--- config.mk ---
export PLATFORM = asap7
export DESIGN_NAME = filter_sched
export DESIGN_NICKNAME = d
export VERILOG_FILES = /design/src/rtl/filter_sched.sv
export SDC_FILE = /design/constraint.sdc
export NUM_CORES = 1
export LEC_CHECK = 0
export ABC_AREA = 0
export BUFFER_PORTS_ARGS = -buffer_cell BUFx2_ASAP7_75t_R
export CELL_PAD_IN_SITES_DETAIL_PLACEMENT = 1
export CELL_PAD_IN_SITES_GLOBAL_PLACEMENT = 1
export CORE_MARGIN = 0.75
export CORE_UTILIZATION = 32
export CORNER = TC
export DETAILED_ROUTE_END_ITERATION = 10
export GPL_ROUTABILITY_DRIVEN = 0
export PLACE_DENSITY_LB_ADDON = 0.1
export SYNTH_ARGS = -nofsm -noshare
export SYNTH_HDL_FRONTEND = slang
export SYNTH_SLANG_ARGS = --single-unit
--- constraint.sdc ---
# times in ps, capacitances in fF
create_clock -name clk -period 300 [get_ports clk]
set_clock_uncertainty 15 [all_clocks]
set_input_delay 45 -clock clk [delete_from_list [all_inputs] [get_ports clk]]
set_output_delay 45 -clock clk [all_outputs]
set_load 10 [all_outputs]
--- src/rtl/filter_sched.sv ---
// filter_sched: time-shares one moving-average filter between NUM_REQ
// requesters. Ownership is granted per burst (round-robin), the filter
// history is flushed with zero samples on a change of owner, warm-up
// averages of a freshly flushed burst are suppressed, and every forwarded
// average is tagged with the ID of the owner that produced it.
module filter_sched #(
  parameter int NUM_REQ         = 4,
  parameter int M               = 2,
  parameter int N               = 16,
  parameter int SUPPRESS_WARMUP = 1,
  localparam int IW             = $clog2(NUM_REQ)
) (
  input  logic                 clk,
  input  logic                 rst,
  input  logic [NUM_REQ-1:0]   req_valid,
  output logic [NUM_REQ-1:0]   req_ready,
  input  logic [NUM_REQ*N-1:0] req_sample,
  input  logic [NUM_REQ-1:0]   req_last,
  output logic [N-1:0]         f_sample,
  output logic                 f_sample_valid,
  input  logic [N-1:0]         f_average,
  input  logic                 f_average_valid,
  output logic [N-1:0]         out_average,
  output logic                 out_valid,
  output logic [IW-1:0]        out_id
);

  typedef enum logic [1:0] {
    IDLE   = 2'd0,
    FLUSH  = 2'd1,
    ACTIVE = 2'd2
  } state_t;

  localparam int WIN = 1 << M;
  // Last value of a 0-based count over one filter window.
  localparam logic [M-1:0] CNT_MAX = M'(WIN - 1);
  localparam logic [IW-1:0] LAST_ID = IW'(NUM_REQ - 1);
  localparam logic [IW:0] NUM_REQ_W = (IW+1)'(NUM_REQ);

  state_t        state;
  logic [IW-1:0] owner;
  logic [IW-1:0] last_owner;
  logic [IW-1:0] rr_ptr;
  logic          hist_clean;
  logic [M-1:0]  flush_cnt;
  logic [M-1:0]  warm_cnt;
  logic          warm_done;
  logic          fwd_q;
  logic [IW-1:0] id_q;

  logic [N-1:0]  samples [NUM_REQ];
  logic          any_req;
  logic          found;
  logic [IW-1:0] winner;
  logic [IW:0]   cand_w;
  logic [IW-1:0] cand;
  logic          accept;
  logic          warm_hit;

  // Unpack the flat sample bus so the owner's sample can be selected by index.
  always_comb begin
    for (int i = 0; i < NUM_REQ; i++) begin
      samples[i] = req_sample[i*N +: N];
    end
  end

  // Round-robin search: first requesting index at or above rr_ptr, wrapping.
  always_comb begin
    any_req = |req_valid;
    found   = 1'b0;
    winner  = rr_ptr;
    cand_w  = '0;
    cand    = '0;
    for (int k = 0; k < NUM_REQ; k++) begin
      cand_w = {1'b0, rr_ptr} + (IW+1)'(k);
      if (cand_w >= NUM_REQ_W) begin
        cand_w = cand_w - NUM_REQ_W;
      end
      cand = cand_w[IW-1:0];
      if (!found && req_valid[cand]) begin
        found  = 1'b1;
        winner = cand;
      end
    end
  end

  // Filter-side muxing and ready generation follow the current state directly.
  always_comb begin
    req_ready      = '0;
    f_sample       = '0;
    f_sample_valid = 1'b0;
    case (state)
      FLUSH: begin
        f_sample_valid = 1'b1;
      end
      ACTIVE: begin
        req_ready[owner] = 1'b1;
        f_sample         = samples[owner];
        f_sample_valid   = req_valid[owner];
      end
      default: begin
      end
    endcase
  end

  assign accept   = (state == ACTIVE) && req_valid[owner];
  // The accept that completes a full window of real samples.
  assign warm_hit = accept && (warm_cnt == CNT_MAX);

  // Averages arrive one cycle after their sample, so the forward decision and
  // owner tag are registered alongside and stay valid across a handover.
  assign out_valid   = f_average_valid & fwd_q;
  assign out_average = f_average;
  assign out_id      = id_q;

  // Arbitration / flush / burst FSM plus the forwarding pipeline register.
  always_ff @(posedge clk or posedge rst) begin
    if (rst) begin
      state      <= IDLE;
      owner      <= '0;
      last_owner <= '0;
      rr_ptr     <= '0;
      hist_clean <= 1'b1;
      flush_cnt  <= '0;
      warm_cnt   <= '0;
      warm_done  <= 1'b0;
      fwd_q      <= 1'b0;
      id_q       <= '0;
    end else begin
      fwd_q <= accept && (warm_done || warm_hit);
      id_q  <= owner;
      case (state)
        IDLE: begin
          if (any_req) begin
            owner     <= winner;
            warm_cnt  <= '0;
            flush_cnt <= '0;
            if (hist_clean || (winner == last_owner)) begin
              state     <= ACTIVE;
              warm_done <= !(hist_clean && (SUPPRESS_WARMUP != 0));
            end else begin
              state <= FLUSH;
            end
          end
        end
        FLUSH: begin
          if (flush_cnt == CNT_MAX) begin
            state     <= ACTIVE;
            warm_cnt  <= '0;
            warm_done <= (SUPPRESS_WARMUP == 0);
          end else begin
            flush_cnt <= flush_cnt + 1'b1;
          end
        end
        ACTIVE: begin
          if (accept) begin
            if (warm_cnt != CNT_MAX) begin
              warm_cnt <= warm_cnt + 1'b1;
            end
            if (warm_hit) begin
              warm_done <= 1'b1;
            end
            if (req_last[owner]) begin
              state      <= IDLE;
              last_owner <= owner;
              rr_ptr     <= (owner == LAST_ID) ? '0 : owner + 1'b1;
              hist_clean <= 1'b0;
            end
          end
        end
        default: begin
          state <= IDLE;
        end
      endcase
    end
  end

`ifndef SYNTHESIS
  // A pending forward must always be matched by an average from the filter.
  fwd_matches_filter: assert property (@(posedge clk) disable iff (rst)
    fwd_q |-> f_average_valid)
    else $error("filter_sched: forward pending without f_average_valid");
`endif

endmodule

* Word-level counts from Yosys, hierarchy flattened
Cells that the tools add are included.
W data, S select, Z words.
** Word-level totals
- Flip-flop bits (word level) :: 17
- Output and inout bits :: 40
- Input port bits :: 91
- Word-level logic and storage cells :: 122
** Cells by class
- Mux-type cells :: 51
- Add/sub/neg operators :: 10
- Reduce and logical (&&, ||, !) cells :: 23
- Bitwise operators :: 2
- Equal/unequal tests :: 15
- $lt $le $gt $ge :: 11
** Operators with widths (number)
- $mux W16 :: 3
- $mux W2 :: 19
- $bmux W16 S2 :: 1
- $lt A2 B3 Y1 const B :: 5
- $mux W1 :: 15
- $ne A2 B2 Y1 const B :: 7
- $bmux W1 S2 :: 6
- $ge A3 B3 Y1 const B :: 4
- $pmux W2 S3 :: 2
- $eq A2 B2 Y1 const B :: 4
- $sub A2 B1 Y2 const B :: 4
- $logic_and A1 B1 Y1 :: 7
- $add A2 B1 Y2 const B :: 3
- $add A2 B2 Y3 const B :: 2
- $reduce_and A3 Y1 :: 2
- $reduce_and A6 Y1 :: 1
- $reduce_and A5 Y1 :: 1
- $logic_not A1 Y1 :: 4
- $mux W4 :: 1
- $ne A2 B1 Y1 const B :: 2
- $pmux W2 S2 :: 1
- $reduce_and A4 Y1 :: 1
- $reduce_or A4 Y1 :: 1
- $add A2 B1 Y3 const B :: 1
- other kinds (14) :: 15

* Logic depth before layout (Yosys ltp)
- Word-level depth :: 19
- Depth in mapped cells :: 8
- Gate-level depth less buffers :: 6

* Least setup slack after synthesis
Ideal clock, no wire load.
- Path kind :: register to output
- Start point :: reg owner[0]
- End point :: out f_sample[0]
- Data required time :: 240.0 ps
- Buffers on the path :: 3
- Setup slack :: -10.9 ps
- Stages on the path, launching flop included :: 7
- Arrival :: 250.9 ps
- Path through :: DFFASRHQNx1 > BUFx6f > INVx1 > BUFx2 > BUFx2 > AO21x1 > OA211x2
** Between the ends
- Cells in the longest elaborated chain, start to end :: 5
** Ends and longest elaborated chain
- start, declared :: RTL line 41 : logic [IW-1:0] owner;
- start signal, assigned :: RTL line 135 : owner <= winner;
- $not A2 Y3 (implied by the code) :: RTL line 98 : f_sample = samples[owner];
- $bmux W16 S2 :: RTL line 98
- $mux W16 (implied by the code) (2 in series) :: RTL line 98
- $mux W16 :: RTL line 92 : case (state)
- end, declared :: RTL line 19 : output logic [N-1:0] f_sample,
No other way between the ends. The select of a mux whose other input is x is not followed.

* Worst setup path after layout
- Start point :: reg owner[0]
- End point :: out f_sample_valid
** Between the ends
- Cells in the longest elaborated chain, start to end :: 3
** Ends and longest elaborated chain
- $bmux W1 S2 :: RTL line 99 : f_sample_valid = req_valid[owner];
- $mux W1 (implied by the code) :: RTL line 99
- $pmux W1 S2 :: RTL line 92
- end, declared :: RTL line 20 : output logic f_sample_valid,
No other way between the ends. The select of a mux whose other input is x is not followed.

==> results.txt <==
The die covers ~120 sq um. The synthesized netlist cell count came out at 255. The combinational power share came out at roughly four fifths.

The residual overflow from global routing came out at 0. The CTS H-tree depth came out at 1. The longest clock path from root to sink contains 2 buffers. The filler-free cell count of the finished design is around 440. The peak supply drop is about 0.0045 V. Hold repair after CTS inserted 0 buffers. The setup TNS is -1078 ps. The register area share after synthesis came out at 23.21%. Counting stages on the worst path, the most repeated cell is BUFx6f_ASAP7_75t_R. The data arrival time of the critical path came out at 295 ps. The fraction of layout instances using a drive strength above 1 is between 60% and 70%. Measured on the finished design, the core utilization comes to between 40% and 50%. After Yosys synthesis, full adders, half adders and majority gates account for 0% of the synthesized area.

The startpoint identified for the worst register-to-register timing path is owner[0]$_DFFE_PP0P_. The core region is 85.26 sq um. The required time of the critical path is 240 ps. The number of violations of the max-capacitance limit came out at 0. The count of cell types in the netlist is 28.

The synthesized netlist devotes 1.733% of its cell area to XOR and XNOR gates. The number of placement rows is 34. Compared with the post-synthesis result, the final layout area differs by 44.54%. In this run the worst hold path is classified as input pin to async pin. The post-layout minimum cycle time is 355.1 ps. Setup repair after global routing could not meet its margin everywhere. The wire length of the first global-routing pass came out at 1217 microns. At the pin with the least slew margin, the transition time is roughly 150 ps. The number of slew-limit violations in the final report is 0. The buffer cell driving the clock tree root is BUFx2_ASAP7_75t_R.

Dividing the detail-routed wire length by the instance count gives 1.763 microns. Including well taps, the total number of placed cells is 420. The cell with the largest stage delay on the worst path is DFFASRHQNx1_ASAP7_75t_R. The DRC violation count after routing is 0. The final layout contains routed wiring with a total length of 767 microns.

The run finished, with violations left. The capture point of the critical path is f_sample_valid. The average size of a mapped cell came out at between 0.1 and 0.15 sq um. The slack of the worst reg-to-reg path is -43 ps. The setup slack of the critical path after layout is -55.15 ps. The starting density of the core came out at 32.56%.

The worst register-to-register path ends at warm_done$_DFFE_PP0P_. By startpoint and endpoint, the worst setup path is classified as flop to output port. The vertical die dimension came out at 10.81 microns. Entering global routing, the biggest net connects 22 pins.

The switching fraction of total power came out at 45.48%. STA classifies the critical path endpoint as an output port. The number of buffers created by CTS came out at 3. 0 antenna diodes ended up in the layout.

The largest area contributor in the netlist is DFFASRHQNx1_ASAP7_75t_R. The average via count per standard cell is 6.064. The count of buffers added on input and output ports is 98. The nature of the critical path startpoint is a flop.

The first element of the critical path is owner[0]$_DFFE_PP0P_. The register bit count reported by yosys is 17. Cell internal power was estimated by the tool at between 500 and 600 uW. TritonCTS built the clock tree.

Counting every sink on the clock net gives 17. The post-detailed-route count of antenna-violating nets came out at 0. Prior to clock tree synthesis, the placed netlist has a worst setup slack of -14.66 ps. The total via count after detailed routing came out at 2,638. The leakage power summed over all cells is approximately 37 nW.

The post-synthesis instance area is 27.76 sq um. The critical path goes through BUFx3 -> NAND2x1 -> OA211x2 -> OR3x2 -> BUFx6f -> NAND2x2 -> BUFx6f. Setup violations remaining at the end of the flow were counted as 28. The worst slew margin relative to its limit came out at 54.41%. After synthesis, the largest area contributor takes up 23.21% of total cell area. The clock power share is 5.0%.

In this run the count of I/O pins placed on the die edge is 131. Of the total synthesized cell area, the portion taken by AND, OR, NAND and NOR gates is about 30%. The count of final hold-check violations is 0. The peak clock frequency supported by timing came out at approximately 2800 MHz. For this run, the number of Yosys warnings is 1. The fraction of power consumed by sequential logic came out at about 14%. Of all nets on the critical path, the largest fanout is 5. The total net switching power came out at 429.2 uW.

The post-layout net count is 459. By area, the combinational part of the netlist is dominated by compound AO/OA/AOI/OAI gates. The clock-pin slew on the worst setup and hold paths came out at 33 ps. The count of TritonRoute iterations in the first routing pass is 3.

The number of global-route vias before repair was 2,734. The worst register-to-register path has a depth of 9. The total global-route track usage came out at 8.224%. Dividing total power by cell area gives a power density of 23,520 nW/um^2.

Measured along the x axis, the die boundary spans 10.81 microns. The largest stage delay on the critical path came out at between 70 and 80 ps. Summing the areas of all compound-gate instances in the mapped netlist gives 31.14% of the synthesized area. The count of routing violations after the opening detailed-route iteration is 41.

By area the synthesized netlist is led by DFFASRHQNx1_ASAP7_75t_R, AO21x1_ASAP7_75t_R, AND2x2_ASAP7_75t_R. The final reports fail on negative setup slack. The clock latency of the later-clocked register in the worst-skew pair is 46 ps. The total half-perimeter wirelength after legalization and detailed placement came out at 582.4 microns. The final critical-path share of the clock period came out at 118.4%.
==> logic make-up (layout without fill, tap and decap cells) <==
family	count (synthesis)	in the layout
AO/OA/AOI/OAI	85	85
XOR/XNOR	3	3
buffers and inverters	57	153
flip-flops	17	17
AND/OR/NAND/NOR	92	92
other	1	17
==> cell usage after synthesis <==
cell,count
AO21x1_ASAP7_75t_R,46
AND2x2_ASAP7_75t_R,39
BUFx2_ASAP7_75t_R,29
INVx1_ASAP7_75t_R,24
OA211x2_ASAP7_75t_R,23
DFFASRHQNx1_ASAP7_75t_R,17
OR2x2_ASAP7_75t_R,17
NAND2x1_ASAP7_75t_R,14
OA21x2_ASAP7_75t_R,8
AND3x1_ASAP7_75t_R,7
NOR2x1_ASAP7_75t_R,4
OR3x1_ASAP7_75t_R,4
BUFx6f_ASAP7_75t_R,3
OR4x1_ASAP7_75t_R,3
NOR3x1_ASAP7_75t_R,2
OAI21x1_ASAP7_75t_R,2
XNOR2x2_ASAP7_75t_R,2
AND5x1_ASAP7_75t_R,1
AO221x1_ASAP7_75t_R,1
AO22x1_ASAP7_75t_R,1
AO32x1_ASAP7_75t_R,1
AOI211x1_ASAP7_75t_R,1
AOI21x1_ASAP7_75t_R,1
AOI221x1_ASAP7_75t_R,1
BUFx12f_ASAP7_75t_R,1
OR3x2_ASAP7_75t_R,1
TIEHIx1_ASAP7_75t_R,1
XOR2x2_ASAP7_75t_R,1
==> layout by cell type (no fill, tap or decap), types with 3 or more instances in the layout <==
cell type	count
OA21x2_ASAP7_75t_R	8
NAND2x1_ASAP7_75t_R	13
AND2x2_ASAP7_75t_R	36
OA211x2_ASAP7_75t_R	23
AO21x1_ASAP7_75t_R	46
OR4x1_ASAP7_75t_R	3
TIEHIx1_ASAP7_75t_R	17
NOR2x1_ASAP7_75t_R	4
BUFx4f_ASAP7_75t_R	4
BUFx6f_ASAP7_75t_R	28
BUFx3_ASAP7_75t_R	14
AND3x1_ASAP7_75t_R	7
INVx1_ASAP7_75t_R	22
BUFx2_ASAP7_75t_R	81
OR2x2_ASAP7_75t_R	17
DFFASRHQNx1_ASAP7_75t_R	17
OR3x1_ASAP7_75t_R	3
==> power by group through the flow <==
| stage | logic, mW | registers [mW] | clock network [mW] |
|---|---|---|---|
| floorplan | 0.563 | 0.133 | 0 |
| global placement | 0.658 | 0.134 | 0 |
| detailed placement | 0.660 | 0.135 | 0 |
| CTS | 0.740 | 0.133 | 0.0472 |
| global route | 0.798 | 0.136 | 0.0497 |
| finish | 0.764 | 0.133 | 0.0467 |
==> how the worst min path moves through the flow <==
stage / end / cells past startpoint
5_1_grt: out_id[1]$_DFF_PP0_ / 2
4_1_cts: out_id[0]$_DFF_PP0_ / 2
3_5_place_dp: fwd_q$_DFF_PP0_ / 1
3_3_place_gp: fwd_q$_DFF_PP0_ / 1
6_report: out_id[0]$_DFF_PP0_ / 2
2_1_floorplan: fwd_q$_DFF_PP0_ / 1
==> layer usage <==
layer | up-vias | global-route usage [%] | wire length, microns
M6 | 0 | 0.1734 | 0
M1 | 1052 | - | -
M3 | 142 | 15.87 | 343
M5 | 8 | 2.893 | 43
M4 | 73 | 4.745 | 91
M2 | 1363 | 16.67 | 288
M7 | - | 0 | 0
==> sequential cells by signal, indices dropped and copies added (netlist names), 2 cells and up <==
signal and count:
flush_cnt 2, last_owner 2, out_id 2, owner 2, rr_ptr 2, state 2, warm_cnt 2
==> metrics by stage <==
| stage | total power, mW | hold WS (ps) | area, sq um |
|---|---|---|---|
| detailed placement | 0.7948 | 46.14 | 36.42 |
| finish | 0.9436 | 11.28 | 40.12 |
| global placement | 0.7925 | 44.38 | 36.42 |
| CTS | 0.9203 | 15.12 | 39.15 |
| global route | 0.9836 | 16.89 | 40.12 |
| floorplan | 0.6952 | 41.15 | 28.55 |
==> worst max-delay path: cells and delay by family (launching register included) <==
family                 cells  cell delay, ps
AO/OA/AOI/OAI              1              37
buffers and inverters      3              74
flip-flops                 1              77
AND/OR/NAND/NOR            3              59
==> cell type report <==
class	instances	area, sq um
well taps	68	1.983
fillers	647	45.14
repair buffers	125	11.72
clock buffers	4	0.4228
flip-flops and latches	17	6.444
multi-input cells	180	17.69
tie cells	17	0.7436
inverters	24	1.123
==> repair_timing <==
item	in CTS	in global routing
gates cloned	3	2
setup buffers	4	3
pin swaps	5	7
gates resized for setup	65	24
setup endpoints to repair	28	30
Note: power is estimated with default switching activity, not from simulation.
